`config.mk`:
```
export PLATFORM = ihp-sg13g2
export DESIGN_NAME = vadd_sequencer_flat
export DESIGN_NICKNAME = d
export VERILOG_FILES = /design/src/rtl/vadd_pkg.sv /design/src/rtl/vadd_sequencer_if.sv /design/src/rtl/vadd_cycle_counter.sv /design/src/rtl/vadd_sequencer.sv /design/src/flat_wrapper.sv
export SDC_FILE = /design/constraint.sdc
export NUM_CORES = 1
export LEC_CHECK = 0
export BUFFER_PORTS_ARGS = -buffer_cell sg13g2_buf_4
export CORE_UTILIZATION = 59
export DETAILED_ROUTE_END_ITERATION = 7
export PLACE_DENSITY = 0.83
export SETUP_SLACK_MARGIN = 0.3
export SLEW_MARGIN = 25
export SYNTH_ARGS = -nofsm -noshare
export SYNTH_HDL_FRONTEND = slang
export SYNTH_SLANG_ARGS = --single-unit
export TNS_END_PERCENT = 1
```
`constraint.sdc`:
```
create_clock -name clock -period 3.2 [get_ports clock]
set_clock_uncertainty 0.1 [all_clocks]
set_input_delay 0.16 -clock clock [delete_from_list [all_inputs] [get_ports clock]]
set_output_delay 0.16 -clock clock [all_outputs]
set_load 0.005 [all_outputs]
```
`src/rtl/vadd_pkg.sv`:
```
// Shared definitions for the vector-add sequencer: FSM state encoding and
// the per-element byte stride.
package vadd_pkg;

    typedef enum logic [2:0] {
        IDLE     = 3'd0,
        RD_REQ   = 3'd1,
        RD_DATA  = 3'd2,
        WR_REQ   = 3'd3,
        WR_DATA  = 3'd4,
        DONE     = 3'd5,
        WAIT_CLR = 3'd6
    } vadd_state_e;

    localparam int unsigned STRIDE_BYTES = 8;

endpackage

```
`src/rtl/vadd_sequencer_if.sv`:
```
// Memory-side handshake bundle: request channel, write-data channel and
// read-data channel. The sequencer is the master, the memory the slave.
interface vadd_sequencer_if #(
    parameter int MEM_ADDR_BITS = 64,
    parameter int MEM_DATA_BITS = 64
);
    logic                     mem_req_valid;
    logic                     mem_req_ready;
    logic                     mem_req_opcode;
    logic [MEM_ADDR_BITS-1:0] mem_req_addr;
    logic                     mem_wr_valid;
    logic                     mem_wr_ready;
    logic [MEM_DATA_BITS-1:0] mem_wr_bits;
    logic                     mem_rd_valid;
    logic                     mem_rd_ready;
    logic [MEM_DATA_BITS-1:0] mem_rd_bits;

    modport master (
        output mem_req_valid, mem_req_opcode, mem_req_addr,
        output mem_wr_valid, mem_wr_bits, mem_rd_ready,
        input  mem_req_ready, mem_wr_ready, mem_rd_valid, mem_rd_bits
    );

    modport slave (
        input  mem_req_valid, mem_req_opcode, mem_req_addr,
        input  mem_wr_valid, mem_wr_bits, mem_rd_ready,
        output mem_req_ready, mem_wr_ready, mem_rd_valid, mem_rd_bits
    );
endinterface

```
`src/rtl/vadd_cycle_counter.sv`:
```
// Saturating up-counter for busy cycles; clear wins over enable and the
// count sticks at all-ones instead of wrapping.
module vadd_cycle_counter #(
    parameter int WIDTH = 32
) (
    input  logic             clock,
    input  logic             reset,
    input  logic             clear,
    input  logic             enable,
    output logic [WIDTH-1:0] count
);

    logic [WIDTH-1:0] count_q, count_d;

    always_comb begin
        count_d = count_q;
        if (clear) begin
            count_d = '0;
        end else if (enable && (count_q != '1)) begin
            count_d = count_q + WIDTH'(1);
        end
    end

    always_ff @(posedge clock or negedge reset) begin
        if (!reset) begin
            count_q <= '0;
        end else begin
            count_q <= count_d;
        end
    end

    assign count = count_q;

endmodule

```
`src/rtl/vadd_sequencer.sv`:
```
// Streams length elements from inp_baddr, adds a constant, writes them to
// out_baddr, then reports the busy-cycle count with a one-cycle finish pulse.
//
// state    | meaning
// IDLE     | waiting for launch; config snapshot taken on launch
// RD_REQ   | read request for element i outstanding
// RD_DATA  | waiting for read data, result registered on arrival
// WR_REQ   | write request for element i outstanding
// WR_DATA  | write data offered; advances i on acceptance
// DONE     | single-cycle finish / counter report
// WAIT_CLR | holds until launch drops so a stale launch cannot restart
module vadd_sequencer
    import vadd_pkg::*;
#(
    parameter int MEM_ADDR_BITS  = 64,
    parameter int MEM_DATA_BITS  = 64,
    parameter int HOST_DATA_BITS = 32
) (
    input  logic                      clock,
    input  logic                      reset,
    input  logic                      launch,
    output logic                      finish,
    output logic                      event_counter_valid,
    output logic [HOST_DATA_BITS-1:0] event_counter_value,
    input  logic [HOST_DATA_BITS-1:0] constant,
    input  logic [HOST_DATA_BITS-1:0] length,
    input  logic [MEM_ADDR_BITS-1:0]  inp_baddr,
    input  logic [MEM_ADDR_BITS-1:0]  out_baddr,
    vadd_sequencer_if.master          mem
);

    vadd_state_e               state_q, state_d;
    logic [HOST_DATA_BITS-1:0] i_q, i_d;
    logic [HOST_DATA_BITS-1:0] const_q, const_d;
    logic [HOST_DATA_BITS-1:0] len_q, len_d;
    logic [MEM_ADDR_BITS-1:0]  inp_q, inp_d;
    logic [MEM_ADDR_BITS-1:0]  out_q, out_d;
    logic [MEM_DATA_BITS-1:0]  result_q, result_d;

    logic                      cnt_clear;
    logic                      cnt_enable;
    logic [HOST_DATA_BITS-1:0] cnt_value;
    logic [HOST_DATA_BITS-1:0] cnt_report;
    logic [MEM_ADDR_BITS-1:0]  offset;
    logic [HOST_DATA_BITS:0]   i_inc;
    logic                      last_elem;

    assign offset    = MEM_ADDR_BITS'(i_q) * MEM_ADDR_BITS'(STRIDE_BYTES);
    // One extra bit so length = all-ones terminates instead of wrapping.
    assign i_inc     = {1'b0, i_q} + (HOST_DATA_BITS+1)'(1);
    assign last_elem = (i_inc == {1'b0, len_q});

    always_comb begin
        state_d   = state_q;
        i_d       = i_q;
        const_d   = const_q;
        len_d     = len_q;
        inp_d     = inp_q;
        out_d     = out_q;
        result_d  = result_q;
        cnt_clear = 1'b0;
        case (state_q)
            IDLE: begin
                if (launch) begin
                    const_d   = constant;
                    len_d     = length;
                    inp_d     = inp_baddr;
                    out_d     = out_baddr;
                    i_d       = '0;
                    cnt_clear = 1'b1;
                    state_d   = (length == '0) ? DONE : RD_REQ;
                end
            end
            RD_REQ: begin
                if (mem.mem_req_ready) state_d = RD_DATA;
            end
            RD_DATA: begin
                if (mem.mem_rd_valid) begin
                    result_d = mem.mem_rd_bits + MEM_DATA_BITS'(const_q);
                    state_d  = WR_REQ;
                end
            end
            WR_REQ: begin
                if (mem.mem_req_ready) state_d = WR_DATA;
            end
            WR_DATA: begin
                if (mem.mem_wr_ready) begin
                    i_d     = i_inc[HOST_DATA_BITS-1:0];
                    state_d = last_elem ? DONE : RD_REQ;
                end
            end
            DONE:     state_d = WAIT_CLR;
            WAIT_CLR: begin
                if (!launch) state_d = IDLE;
            end
            default:  state_d = IDLE;
        endcase
    end

    always_ff @(posedge clock or negedge reset) begin
        if (!reset) begin
            state_q  <= IDLE;
            i_q      <= '0;
            const_q  <= '0;
            len_q    <= '0;
            inp_q    <= '0;
            out_q    <= '0;
            result_q <= '0;
        end else begin
            state_q  <= state_d;
            i_q      <= i_d;
            const_q  <= const_d;
            len_q    <= len_d;
            inp_q    <= inp_d;
            out_q    <= out_d;
            result_q <= result_d;
        end
    end

    assign cnt_enable = (state_q != IDLE) && (state_q != WAIT_CLR);

    vadd_cycle_counter #(
        .WIDTH (HOST_DATA_BITS)
    ) u_cycle_counter (
        .clock  (clock),
        .reset  (reset),
        .clear  (cnt_clear),
        .enable (cnt_enable),
        .count  (cnt_value)
    );

    // The report includes the DONE cycle itself, which the counter has not yet absorbed.
    assign cnt_report = (cnt_value == '1) ? cnt_value : cnt_value + HOST_DATA_BITS'(1);

    assign mem.mem_req_valid    = (state_q == RD_REQ) || (state_q == WR_REQ);
    assign mem.mem_req_opcode   = (state_q == WR_REQ);
    assign mem.mem_req_addr     = (state_q == RD_REQ) ? inp_q + offset :
                                  (state_q == WR_REQ) ? out_q + offset : '0;
    assign mem.mem_wr_valid     = (state_q == WR_DATA);
    assign mem.mem_wr_bits      = (state_q == WR_DATA) ? result_q : '0;
    assign mem.mem_rd_ready     = (state_q == RD_DATA);

    assign finish               = (state_q == DONE);
    assign event_counter_valid  = (state_q == DONE);
    assign event_counter_value  = (state_q == DONE) ? cnt_report : '0;

endmodule

```
`src/flat_wrapper.sv`:
```
// flat-port wrapper written by rule: the top's interface ports become plain ports
module vadd_sequencer_flat import vadd_pkg::*;
#(
    parameter int MEM_ADDR_BITS  = 64,
    parameter int MEM_DATA_BITS  = 64,
    parameter int HOST_DATA_BITS = 32
)
  (clock, reset, launch, finish, event_counter_valid, event_counter_value, constant, length, inp_baddr, out_baddr, mem_mem_req_valid, mem_mem_req_opcode, mem_mem_req_addr, mem_mem_wr_valid, mem_mem_wr_bits, mem_mem_rd_ready, mem_mem_req_ready, mem_mem_wr_ready, mem_mem_rd_valid, mem_mem_rd_bits);
  vadd_sequencer_if #(.MEM_ADDR_BITS(MEM_ADDR_BITS), .MEM_DATA_BITS(MEM_DATA_BITS)) mem_i ();
  input  logic clock;
  input  logic reset;
  input  logic launch;
  output logic finish;
  output logic event_counter_valid;
  output logic [HOST_DATA_BITS-1:0] event_counter_value;
  input  logic [HOST_DATA_BITS-1:0] constant;
  input  logic [HOST_DATA_BITS-1:0] length;
  input  logic [MEM_ADDR_BITS-1:0] inp_baddr;
  input  logic [MEM_ADDR_BITS-1:0] out_baddr;
  output wire logic [$bits(mem_i.mem_req_valid)-1:0] mem_mem_req_valid;
  output wire logic [$bits(mem_i.mem_req_opcode)-1:0] mem_mem_req_opcode;
  output wire logic [$bits(mem_i.mem_req_addr)-1:0] mem_mem_req_addr;
  output wire logic [$bits(mem_i.mem_wr_valid)-1:0] mem_mem_wr_valid;
  output wire logic [$bits(mem_i.mem_wr_bits)-1:0] mem_mem_wr_bits;
  output wire logic [$bits(mem_i.mem_rd_ready)-1:0] mem_mem_rd_ready;
  input wire logic [$bits(mem_i.mem_req_ready)-1:0] mem_mem_req_ready;
  input wire logic [$bits(mem_i.mem_wr_ready)-1:0] mem_mem_wr_ready;
  input wire logic [$bits(mem_i.mem_rd_valid)-1:0] mem_mem_rd_valid;
  input wire logic [$bits(mem_i.mem_rd_bits)-1:0] mem_mem_rd_bits;
  assign mem_mem_req_valid = mem_i.mem_req_valid;
  assign mem_mem_req_opcode = mem_i.mem_req_opcode;
  assign mem_mem_req_addr = mem_i.mem_req_addr;
  assign mem_mem_wr_valid = mem_i.mem_wr_valid;
  assign mem_mem_wr_bits = mem_i.mem_wr_bits;
  assign mem_mem_rd_ready = mem_i.mem_rd_ready;
  assign mem_i.mem_req_ready = mem_mem_req_ready;
  assign mem_i.mem_wr_ready = mem_mem_wr_ready;
  assign mem_i.mem_rd_valid = mem_mem_rd_valid;
  assign mem_i.mem_rd_bits = mem_mem_rd_bits;
  vadd_sequencer #(.MEM_ADDR_BITS(MEM_ADDR_BITS), .MEM_DATA_BITS(MEM_DATA_BITS), .HOST_DATA_BITS(HOST_DATA_BITS)) u_core (.clock(clock), .reset(reset), .launch(launch), .finish(finish), .event_counter_valid(event_counter_valid), .event_counter_value(event_counter_value), .constant(constant), .length(length), .inp_baddr(inp_baddr), .out_baddr(out_baddr), .mem(mem_i));
endmodule
```
==> flow_metrics.py, run 1 <==
metrics = {
    "routing": {
        "drtAntennaViolNets": 0,
        "drt_iter0_drc": 2299,
        "avgViaCountPerCell": 6.87,
        "drc": 0,
        "dr.pass1.iters": 5,
        "route.final.wire_length_um": 116000,
        "num_vias": 24700,
        "wl_per_cell_um": 32.2,
    },
    "worst_setup_path": {
        "reg2reg_from": "u_core.const_q[7]$_DFFE_PN0P_",
        "rrSetupSlack_ns": 0.37,
        "timing.critical_path.fanout_max": 8,
        "cp-end-kind": "output pin",
        "cp.arrival_ns": 2.64,
        "rr_worst_depth": 12,
        "cp.depth": 17,
        "cp_cell_sequence": "buf_4 -> nor2_1 -> or3_1 -> or2_1 -> a22oi_1 -> a221oi_1 -> buf_2 -> o21ai_1 -> a221oi_1 -> buf_4 -> buf_16 -> buf_1 -> nor4_2 -> xor2_1 -> o21ai_1 -> a21oi_1 -> buf_4",
        "max_stage_delay_ns": 0.21,
        "crit_type": "flip-flop to output pin",
        "worstSetupStartpoint": "u_core.i_q[3]$_DFFE_PN0P_",
        "crit_buf_inv": 6,
        "worst_path_most_repeated_cell": "buf_4",
        "crit_slowest_cell": "dfrbpq_1",
        "critPathTopFamily": "buffers and inverters",
        "r2r-end": "u_core.result_q[40]$_DFFE_PN0P_",
        "endpoint": "mem_mem_req_addr[56]",
        "critPathLaunchType": "flip-flop",
        "required_ns": 2.94,
    },
    "status": {
        "outcome": "complete, no violations",
    },
    "layout": {
        "mostFrequentLayoutCell": "buf_4",
        "drive_gt1_share_pct": 16.4,
        "fin_nets": 3844,
        "final_area_um2": 54800,
        "diodes": 0,
        "fill_cells": 2743,
        "final_cell_mix": "buf_4, dfrbpq_1, o21ai_1",
        "synthToLayoutAreaGrowth_pct": 26.8,
    },
    "clock_network": {
        "cts_tree": "built",
        "clock-root-buffer": "buf_8",
        "htree_levels": 3,
        "cts.clk_slew.worst_paths_ns": 0.03,
        "cts_num_sinks": 323,
        "cts_max_path_buffers": 3,
        "numCtsBuffers": 50,
        "worstSkewPairLatency_ns": 0.33,
    },
    "floorplanning": {
        "die_area_um2": 93500,
        "num_tap_cells": 0,
        "start_util_pct": 59.6,
        "design.core.area_um2": 72500,
        "die_y_um": 306,
        "num_io_pins": 428,
        "rows": 71,
        "die_w_um": 306,
    },
    "sta": {
        "relSlewSlack_pct": 77.8,
        "tightest_slew_ns": 0.556,
        "maxSlewViolCount": 0,
        "rsz0062_at_grt": "true",
        "setup_viol": 0,
        "layout_setup_ws_ns": 0.302,
        "finalCritPeriodShare_pct": 90.6,
        "fanout_violations": 0,
        "min_period_ns": 2.90,
        "hold_viol_final": 0,
        "timing.fmax_mhz": 345,
        "finalSetupTns_ns": 0,
    },
    "placement": {
        "gp_congestion": 0.613,
        "dp_slack_ns": 0.356,
        "io_buffers": 427,
        "dp_hpwl_um": 81800,
        "placed_area_um2": 47700,
    },
    "synthesis": {
        "syn-num-nets": 3233,
        "ys.flop_type": "dfrbpq_1",
        "synth_cells": 2971,
        "synthTopCellsByArea": "dfrbpq_1, mux2_1, xnor2_1, o21ai_1, buf_1",
        "yosysUniqueCellTypes": 36,
        "ys_seq_area_share_pct": 36.6,
        "postSynthAreaPerCell_um2": 14.6,
        "syn_area_um2": 43200,
        "synth.largest_area_cell": "dfrbpq_1",
        "ys_warn_count": 1,
        "yosysTopAreaCellShare_pct": 36.6,
        "synth_seq_cells": 323,
    },
    "power": {
        "peakVddDrop_v": 0.00707,
        "power.density_nw_per_um2": 357,
        "power.total_uw": 19600,
        "power.static_leakage_uw": 1.65,
    },
    "global_route": {
        "overflow": 0,
        "grt_use_total_pct": 15.5,
        "grt_pass1_vias": 23500,
        "grt_first_pass_wirelength_um": 172000,
        "grt_max_degree": 9,
        "antenna_found_initial": 0,
    },
    "hold_path": {
        "hold_path_depth": 4,
        "hold_class": "input pin to flip-flop",
    },
    "job": {
        "drv_cap": 0,
    },
}
sequential cells by signal (all words and copies together), names as in the netlist:
name,flops
u_core.i_q,32
u_core.const_q,32
u_core.out_q,64
u_core.len_q,32
u_core.inp_q,64
u_core.state_q,3
u_core.u_cycle_counter.count,32
u_core.result_q,64
per-layer routing:
layer,wire (um),track usage [%]
Metal2,57600,39.9
Metal4,11900,2.40
Metal5,81,0
Metal3,46000,21.8
synth_stat cells (3+ instances only):
cell type  instances
dfrbpq_1         323
o21ai_1          296
buf_1            287
nand2_1          244
mux2_1           212
xnor2_1          195
nor2_1           179
a21oi_1          166
and2_1           136
xor2_1           114
inv_1            111
nand3_1          100
nor3_1            81
buf_2             75
nand4_1           64
a21o_1            43
nor4_1            41
or2_1             41
a221oi_1          35
and3_1            34
a22oi_1           32
buf_4             29
nand2b_1          26
nor2b_1           20
and4_1            18
or3_1             16
nand3b_1          15
buf_8             13
nor4_2             7
or4_1              5
nor3_2             4
and3_2             3
layout make-up:
type | instances | area [um2] | area share (%)
inverters | 111 | 606 | 1.11
flip-flops and latches | 323 | 15900 | 28.9
multi-input cells | 2132 | 23500 | 42.9
clock buffers | 58 | 2430 | 4.44
repair buffers | 964 | 12400 | 22.6
how the worst min path moves through the flow:
| stage | start | to | slack (ns) |
|---|---|---|---|
| 5_1_grt | mem_mem_rd_bits[2] | u_core.result_q[2]$_DFFE_PN0P_ | 0.02 |
| 6_report | mem_mem_rd_bits[2] | u_core.result_q[2]$_DFFE_PN0P_ | 0.05 |
| 3_3_place_gp | u_core.result_q[25]$_DFFE_PN0P_ | u_core.result_q[25]$_DFFE_PN0P_ | 0.17 |
| 3_5_place_dp | u_core.result_q[6]$_DFFE_PN0P_ | u_core.result_q[6]$_DFFE_PN0P_ | 0.17 |
| 4_1_cts | mem_mem_rd_bits[2] | u_core.result_q[2]$_DFFE_PN0P_ | 0.002 |
| 2_1_floorplan | reset | u_core.const_q[0]$_DFFE_PN0P_ | 0.16 |
power by group:
group / switching (uW) / total [uW] / internal, uW
Sequential: 1280 / 9030 / 7750
Clock: 1260 / 3680 / 2420
Combinational: 3450 / 6870 / 3420
worst reg2reg max path, delay by kind of cell, from the launching register on:
family,cells,stage delay (ns)
AO/OA/AOI/OAI,7,1.35
AND/OR/NAND/NOR,3,0.68
buffers and inverters,1,0.22
flip-flops,1,0.26
XOR/XNOR,1,0.08
through the flow:
step | hold slack [ns] | instances | util (%)
6_report | 0.0454 | 3588 | 75.6
5_1_grt | 0.0171 | 3588 | 75.6
4_1_cts | 0.00152 | 3544 | 74.8
3_5_place_dp | 0.174 | 3236 | 65.8
3_3_place_gp | 0.169 | 3236 | 65.8
2_1_floorplan | 0.157 | 2971 | -
cells by family (layout without fill, tap and decap cells):
kind of cell,Yosys count,in the layout,share of synthesized area [%]
and+or+nand+nor,1037,1037,21.6
AOI/OAI and AO/OA,574,574,13.0
buffers and inverters,516,1133,9.57
DFF,323,323,36.6
xor gates and xnor gates,309,309,10.4
muxes,212,212,8.90
what timing repair did:
action                     4_1_cts  5_1_grt
hold endpoints to repair       238        0
gates resized for setup         23       64
setup buffers                   13       44
setup endpoints to repair       50       85
pin swaps                       12       42
hold buffers                   237        0
No activity file was read; power rests on OpenSTA's default activity.
==> inputs of run 2 (changes only) <==
--- a/config.mk
+++ b/config.mk
@@ -5,9 +5,9 @@
 export SDC_FILE = /design/constraint.sdc
 export NUM_CORES = 1
 export LEC_CHECK = 0
-export BUFFER_PORTS_ARGS = -buffer_cell sg13g2_buf_4
-export CORE_UTILIZATION = 59
+export CORE_UTILIZATION = 65
 export DETAILED_ROUTE_END_ITERATION = 7
+export DONT_BUFFER_PORTS = 1
 export PLACE_DENSITY = 0.83
 export SETUP_SLACK_MARGIN = 0.3
 export SLEW_MARGIN = 25
==> run 2 against run 1 <==
  * The run now ends with hold timing unresolved
  * Critical path depth rose by 10
  * Setup slack worse by 0.10 ns
  * Power down 3.1%
  * Hold slack lost 0.17 ns
  * Critical path type unchanged
==> flow_metrics.py, run 2 (synthesis gave the netlist of run 1 again) <==
metrics = {
    "status": {
        "outcome": "complete, but fails checks",
        "violations": "hold timing",
    },
    "clock_network": {
        "clock-root-buffer": "buf_8",
        "cts.clk_slew.worst_paths_ns": 0.03,
        "htree_levels": 3,
        "cts_tree": "built",
        "worstSkewPairLatency_ns": 0.34,
        "cts_num_sinks": 323,
        "numCtsBuffers": 50,
        "cts_max_path_buffers": 3,
    },
    "worst_setup_path": {
        "r2r-end": "u_core.result_q[61]$_DFFE_PN0P_",
        "cp.arrival_ns": 2.74,
        "endpoint": "mem_mem_req_addr[8]",
        "rrSetupSlack_ns": 0.32,
        "rr_worst_depth": 15,
        "worstSetupStartpoint": "u_core.i_q[3]$_DFFE_PN0P_",
        "cp-end-kind": "output pin",
        "reg2reg_from": "u_core.const_q[12]$_DFFE_PN0P_",
        "required_ns": 2.94,
        "timing.critical_path.fanout_max": 7,
        "critPathLaunchType": "flip-flop",
        "crit_type": "flip-flop to output pin",
    },
    "global_route": {
        "grt_use_total_pct": 16.0,
        "grt_first_pass_wirelength_um": 162000,
        "grt_max_degree": 315,
        "antenna_found_initial": 0,
        "overflow": 0,
        "grt_pass1_vias": 21600,
    },
    "sta": {
        "hold_viol_final": 18,
        "finalSetupTns_ns": 0,
        "min_period_ns": 3.00,
        "setup_viol": 0,
        "relSlewSlack_pct": 72.0,
        "timing.fmax_mhz": 333,
        "fanout_violations": 0,
        "holdWs_ns": -0.129,
        "maxSlewViolCount": 0,
        "rsz0062_at_grt": "true",
        "finalCritPeriodShare_pct": 93.7,
        "layout_setup_ws_ns": 0.200,
        "tightest_slew_ns": 0.703,
    },
    "routing": {
        "route.final.wire_length_um": 111000,
        "drtAntennaViolNets": 0,
        "dr.pass1.iters": 5,
        "drc": 0,
        "avgViaCountPerCell": 7.48,
        "wl_metal2_um": 53900,
        "wl_metal4_um": 13100,
        "num_vias": 23600,
        "wl_metal3_um": 43800,
        "drt_iter0_drc": 2692,
        "wl_per_cell_um": 35.2,
    },
    "floorplanning": {
        "design.core.area_um2": 65200,
        "die_y_um": 293,
        "num_io_pins": 428,
        "die_area_um2": 85800,
        "die_w_um": 293,
        "start_util_pct": 66.4,
        "num_tap_cells": 0,
        "rows": 67,
    },
    "layout": {
        "drive_gt1_share_pct": 4.78,
        "final_cell_mix": "dfrbpq_1, o21ai_1, dlygate4sd3_1",
        "fill_cells": 2476,
        "synthToLayoutAreaGrowth_pct": 12.9,
        "fin_nets": 3413,
        "fin_cells": 3157,
        "top_regs": "u_core.inp_q (64), u_core.out_q (64), u_core.result_q (64)",
        "mostFrequentLayoutCell": "dfrbpq_1",
        "diodes": 0,
    },
    "power": {
        "peakVddDrop_v": 0.00903,
        "power.static_leakage_uw": 1.46,
        "power.density_nw_per_um2": 388,
    },
    "job": {
        "drv_cap": 0,
    },
    "placement": {
        "dp_slack_ns": 0.409,
        "io_buffers": 0,
        "dp.cells": 2755,
        "gp_congestion": 0.601,
        "dp_hpwl_um": 72500,
    },
    "hold_path": {
        "hold_class": "input pin to asynchronous set/reset pin",
    },
}
-- run 2: changes by cell type in the layout (fill, tap and decap cells not counted), moves of 6 or more --
cell	before	now
buf_1	267	225
buf_2	21	27
buf_4	437	6
dfrbpq_1	304	313
dfrbpq_2	19	10
dlygate4sd3_1	237	272
-- run 2: repair_timing --
item,CTS,global route
pin swaps,3,40
endpoints found under the hold margin,266,0
hold buffers,272,0
setup buffers,7,62
endpoints found under the setup margin,49,90
gates cloned,0,0
gates resized for setup,1,64
-- run 2: worst max-delay path, cell delays in order (launching register included) --
cell and delay (ns):
dfrbpq_2 0.23, buf_8 0.10, a21oi_1 0.07, o21ai_1 0.14, buf_1 0.10, buf_1 0.07, buf_1 0.07, buf_1 0.06
buf_1 0.06, buf_1 0.06, buf_1 0.07, buf_1 0.09, buf_1 0.07, buf_1 0.07, buf_1 0.07, buf_1 0.07
buf_1 0.07, buf_1 0.06, buf_1 0.06, buf_1 0.06, buf_1 0.08, buf_1 0.09, buf_1 0.07, buf_1 0.08
o21ai_1 0.09, a22oi_1 0.12, xor2_1 0.15, nor2_1 0.08
-- run 2: area by class of cell --
type	instances	area, um2	area share (%)
Multi-Input combinational cell	2132	23500	48.1
Sequential cell	323	15800	32.4
Timing Repair Buffer	533	6480	13.3
Clock buffer	58	2430	4.99
Inverter	111	606	1.24
-- run 2: worst min-delay path by stage --
| stage | end | start | slack, ns |
|---|---|---|---|
| 2_1_floorplan | u_core.const_q[0]$_DFFE_PN0P_ | reset | 0.16 |
| 3_3_place_gp | u_core.result_q[35]$_DFFE_PN0P_ | u_core.result_q[35]$_DFFE_PN0P_ | 0.17 |
| 3_5_place_dp | u_core.result_q[37]$_DFFE_PN0P_ | u_core.result_q[37]$_DFFE_PN0P_ | 0.18 |
| 4_1_cts | u_core.result_q[42]$_DFFE_PN0P_ | mem_mem_rd_bits[39] | 0.0009 |
| 5_1_grt | u_core.u_cycle_counter.count[25]$_DFFE_PN0P_ | reset | 0.01 |
| 6_report | u_core.u_cycle_counter.count[25]$_DFFE_PN0P_ | reset | -0.13 |
-- run 2: power breakdown --
part	internal, uW	total, uW	switching, uW
clock network	2420	3730	1310
registers	7740	9050	1300
logic	2910	6190	3280
total	13100	19000	5890
-- run 2: stage by stage --
step	util [%]	total power (uW)	cell area, um2
final	74.9	19000	48800
after global routing	74.9	19800	48800
after CTS	73.7	18400	48000
after detailed placement	63.1	14300	41100
after global placement	63.1	14100	41100
after floorplan	-	13400	43200
-- run 2: layer usage --
layer | GRT usage (%) | part of all wire, %
Metal2 | 41.4 | 49
Metal3 | 22.2 | 39
Metal4 | 2.53 | 12
Metal5 | 0.0886 | 0.28
==> inputs of run 3 (changes only) <==
--- a/config.mk
+++ b/config.mk
@@ -5,12 +5,12 @@
 export SDC_FILE = /design/constraint.sdc
 export NUM_CORES = 1
 export LEC_CHECK = 0
-export CORE_UTILIZATION = 65
+export CORE_UTILIZATION = 50
 export DETAILED_ROUTE_END_ITERATION = 7
 export DONT_BUFFER_PORTS = 1
-export PLACE_DENSITY = 0.83
+export PLACE_DENSITY = 0.66
 export SETUP_SLACK_MARGIN = 0.3
-export SLEW_MARGIN = 25
+export SLEW_MARGIN = 20
 export SYNTH_ARGS = -nofsm -noshare
 export SYNTH_HDL_FRONTEND = slang
 export SYNTH_SLANG_ARGS = --single-unit
==> run 3 against run 2 <==
  * The run still ends with hold timing unresolved
  * Critical path depth shrank 12
  * Register-to-register slack better by 0.10 ns
  * Combinational power fell by 6.3%
  * Count of clock-buffer cells in the layout did not move
  * Critical endpoint is now mem_mem_req_addr[52]
  * Largest power group unchanged
==> flow_metrics.py, run 3 (synthesis gave the netlist of run 1 again) <==
metrics = {
    "floorplanning": {
        "design.core.area_um2": 85500,
        "num_tap_cells": 0,
        "rows": 77,
        "start_util_pct": 50.6,
        "die_area_um2": 108000,
        "die_y_um": 329,
        "die_w_um": 329,
        "num_io_pins": 428,
    },
    "routing": {
        "drt_iter0_drc": 1578,
        "route.final.wire_length_um": 101000,
        "wl_metal3_um": 44500,
        "drtAntennaViolNets": 0,
        "drc": 0,
        "num_vias": 21400,
        "wl_metal2_um": 50800,
        "wl_metal4_um": 6030,
        "avgViaCountPerCell": 6.87,
        "wl_per_cell_um": 32.6,
        "dr.pass1.iters": 5,
    },
    "global_route": {
        "overflow": 0,
        "grt_first_pass_wirelength_um": 152000,
        "grt_pass1_vias": 20700,
        "grt_use_total_pct": 11.9,
        "antenna_found_initial": 0,
        "grt_max_degree": 324,
    },
    "sta": {
        "holdWs_ns": -0.0817,
        "rsz0062_at_grt": "true",
        "maxSlewViolCount": 0,
        "min_period_ns": 2.83,
        "relSlewSlack_pct": 75.1,
        "finalSetupTns_ns": 0,
        "tightest_slew_ns": 0.624,
        "setup_viol": 0,
        "timing.fmax_mhz": 353,
        "finalCritPeriodShare_pct": 88.5,
        "hold_viol_final": 76,
        "fanout_violations": 0,
    },
    "layout": {
        "synthToLayoutAreaGrowth_pct": 11.8,
        "final_area_um2": 48400,
        "final_cell_mix": "dfrbpq_1, o21ai_1, dlygate4sd3_1",
        "fin_cells": 3112,
        "top_regs": "u_core.inp_q (64), u_core.out_q (64), u_core.result_q (64)",
        "multiInputGateArea_um2": 23400,
        "final_util_pct": 56.6,
        "drive_gt1_share_pct": 3.73,
        "diodes": 0,
        "final-seq-area_um2": 15800,
        "fin_nets": 3368,
        "fill_cells": 4450,
        "mostFrequentLayoutCell": "dfrbpq_1",
    },
    "hold_path": {
        "hold_class": "input pin to asynchronous set/reset pin",
    },
    "worst_setup_path": {
        "crit_type": "flip-flop to output pin",
        "required_ns": 2.94,
        "rr_worst_depth": 12,
        "cp-end-kind": "output pin",
        "critPathLaunchType": "flip-flop",
        "cp.arrival_ns": 2.57,
        "timing.critical_path.fanout_max": 8,
    },
    "placement": {
        "placed_area_um2": 41100,
        "gp_congestion": 0.586,
        "dp.cells": 2758,
        "dp_hpwl_um": 74900,
        "io_buffers": 0,
    },
    "clock_network": {
        "worstSkewPairLatency_ns": 0.29,
        "htree_levels": 3,
        "numCtsBuffers": 50,
        "cts_tree": "built",
        "clock-root-buffer": "buf_16",
        "cts_max_path_buffers": 3,
        "cts_num_sinks": 323,
        "cts.clk_slew.worst_paths_ns": 0.03,
    },
    "power": {
        "power.static_leakage_uw": 2.68,
        "power.density_nw_per_um2": 386,
        "peakVddDrop_v": 0.00817,
    },
    "job": {
        "drv_cap": 0,
    },
    "status": {
        "violations": "hold timing",
        "outcome": "complete, but fails checks",
    },
}
==> run 3: changes by cell type in the layout (fill, tap and decap cells not counted), moves of 5 or more <==
cell,change
a21oi_1,+6
dfrbpq_1,+9
nor4_2,-5
buf_2,-8
nor4_1,+5
a21oi_2,-6
buf_8,-12
buf_16,+9
dfrbpq_2,-9
buf_1,-16
dlygate4sd3_1,-18
==> run 3: per-layer routing <==
metal	global-route usage (%)	share of wire (%)
Metal5	0.0350	0.14
Metal4	0.666	5.9
Metal3	18.7	44
Metal2	29.1	50
==> run 3: layout make-up <==
type,instances,area share (%)
clock buffer,58,5.44
inverter,111,1.25
sequential,323,32.7
timing repair buffer,488,12.2
multi-input combinational,2132,48.3
==> run 3: per-stage QoR <==
step / hold slack, ns / worst slack (ns) / power [uW]
global placement: 0.170 / 0.396 / 14200
CTS: 0.00138 / 0.170 / 18600
finish: -0.0817 / 0.369 / 18700
floorplan: 0.157 / 0.972 / 13400
detailed placement: 0.176 / 0.321 / 14400
global route: 0.00471 / 0.160 / 19600
==> run 3: path summary, 6_finish.rpt <==
kind	startpoint	end	slack, ns
setup / recovery	u_core.i_q[19]$_DFFE_PN0P_	mem_mem_req_addr[52]	0.37
hold / removal	reset	u_core.u_cycle_counter.count[23]$_DFFE_PN0P_	-0.08
setup reg to reg	u_core.i_q[2]$_DFFE_PN0P_	u_core.state_q[2]$_DFFE_PN0P_	0.42
hold reg to reg	u_core.result_q[5]$_DFFE_PN0P_	u_core.result_q[5]$_DFFE_PN0P_	0.18
max in group asynchronous	reset	u_core.u_cycle_counter.count[13]$_DFFE_PN0P_	2.68
min in group clock	mem_mem_rd_bits[29]	u_core.result_q[29]$_DFFE_PN0P_	0.05
==> run 3: critical path, cell delays in order, from the launching register on <==
cell and delay, ns:
dfrbpq_1 0.19, buf_1 0.17, xnor2_1 0.19, nor4_2 0.23, and3_1 0.23, and3_1 0.16, nand2b_1 0.06, o21ai_1 0.10
a221oi_1 0.06, buf_4 0.12, buf_1 0.13, buf_4 0.13, nor4_1 0.20, xnor2_1 0.15, nand2_1 0.09, o21ai_1 0.08
==> run 3: repair_timing <==
action | 4_1_cts | 5_1_grt
gates resized for setup | 1 | 18
endpoints found under the setup margin | 45 | 77
hold buffers | 253 | 1
pin swaps | 4 | 21
setup buffers | 8 | 32
endpoints found under the hold margin | 245 | 2
==> run 3: report_power, final <==
part           internal [uW]  total [uW]  switching, uW
Clock                   2630        3960           1330
Combinational           2790        5800           3000
Sequential              7740        8930           1190
Total                  13200       18700           5520
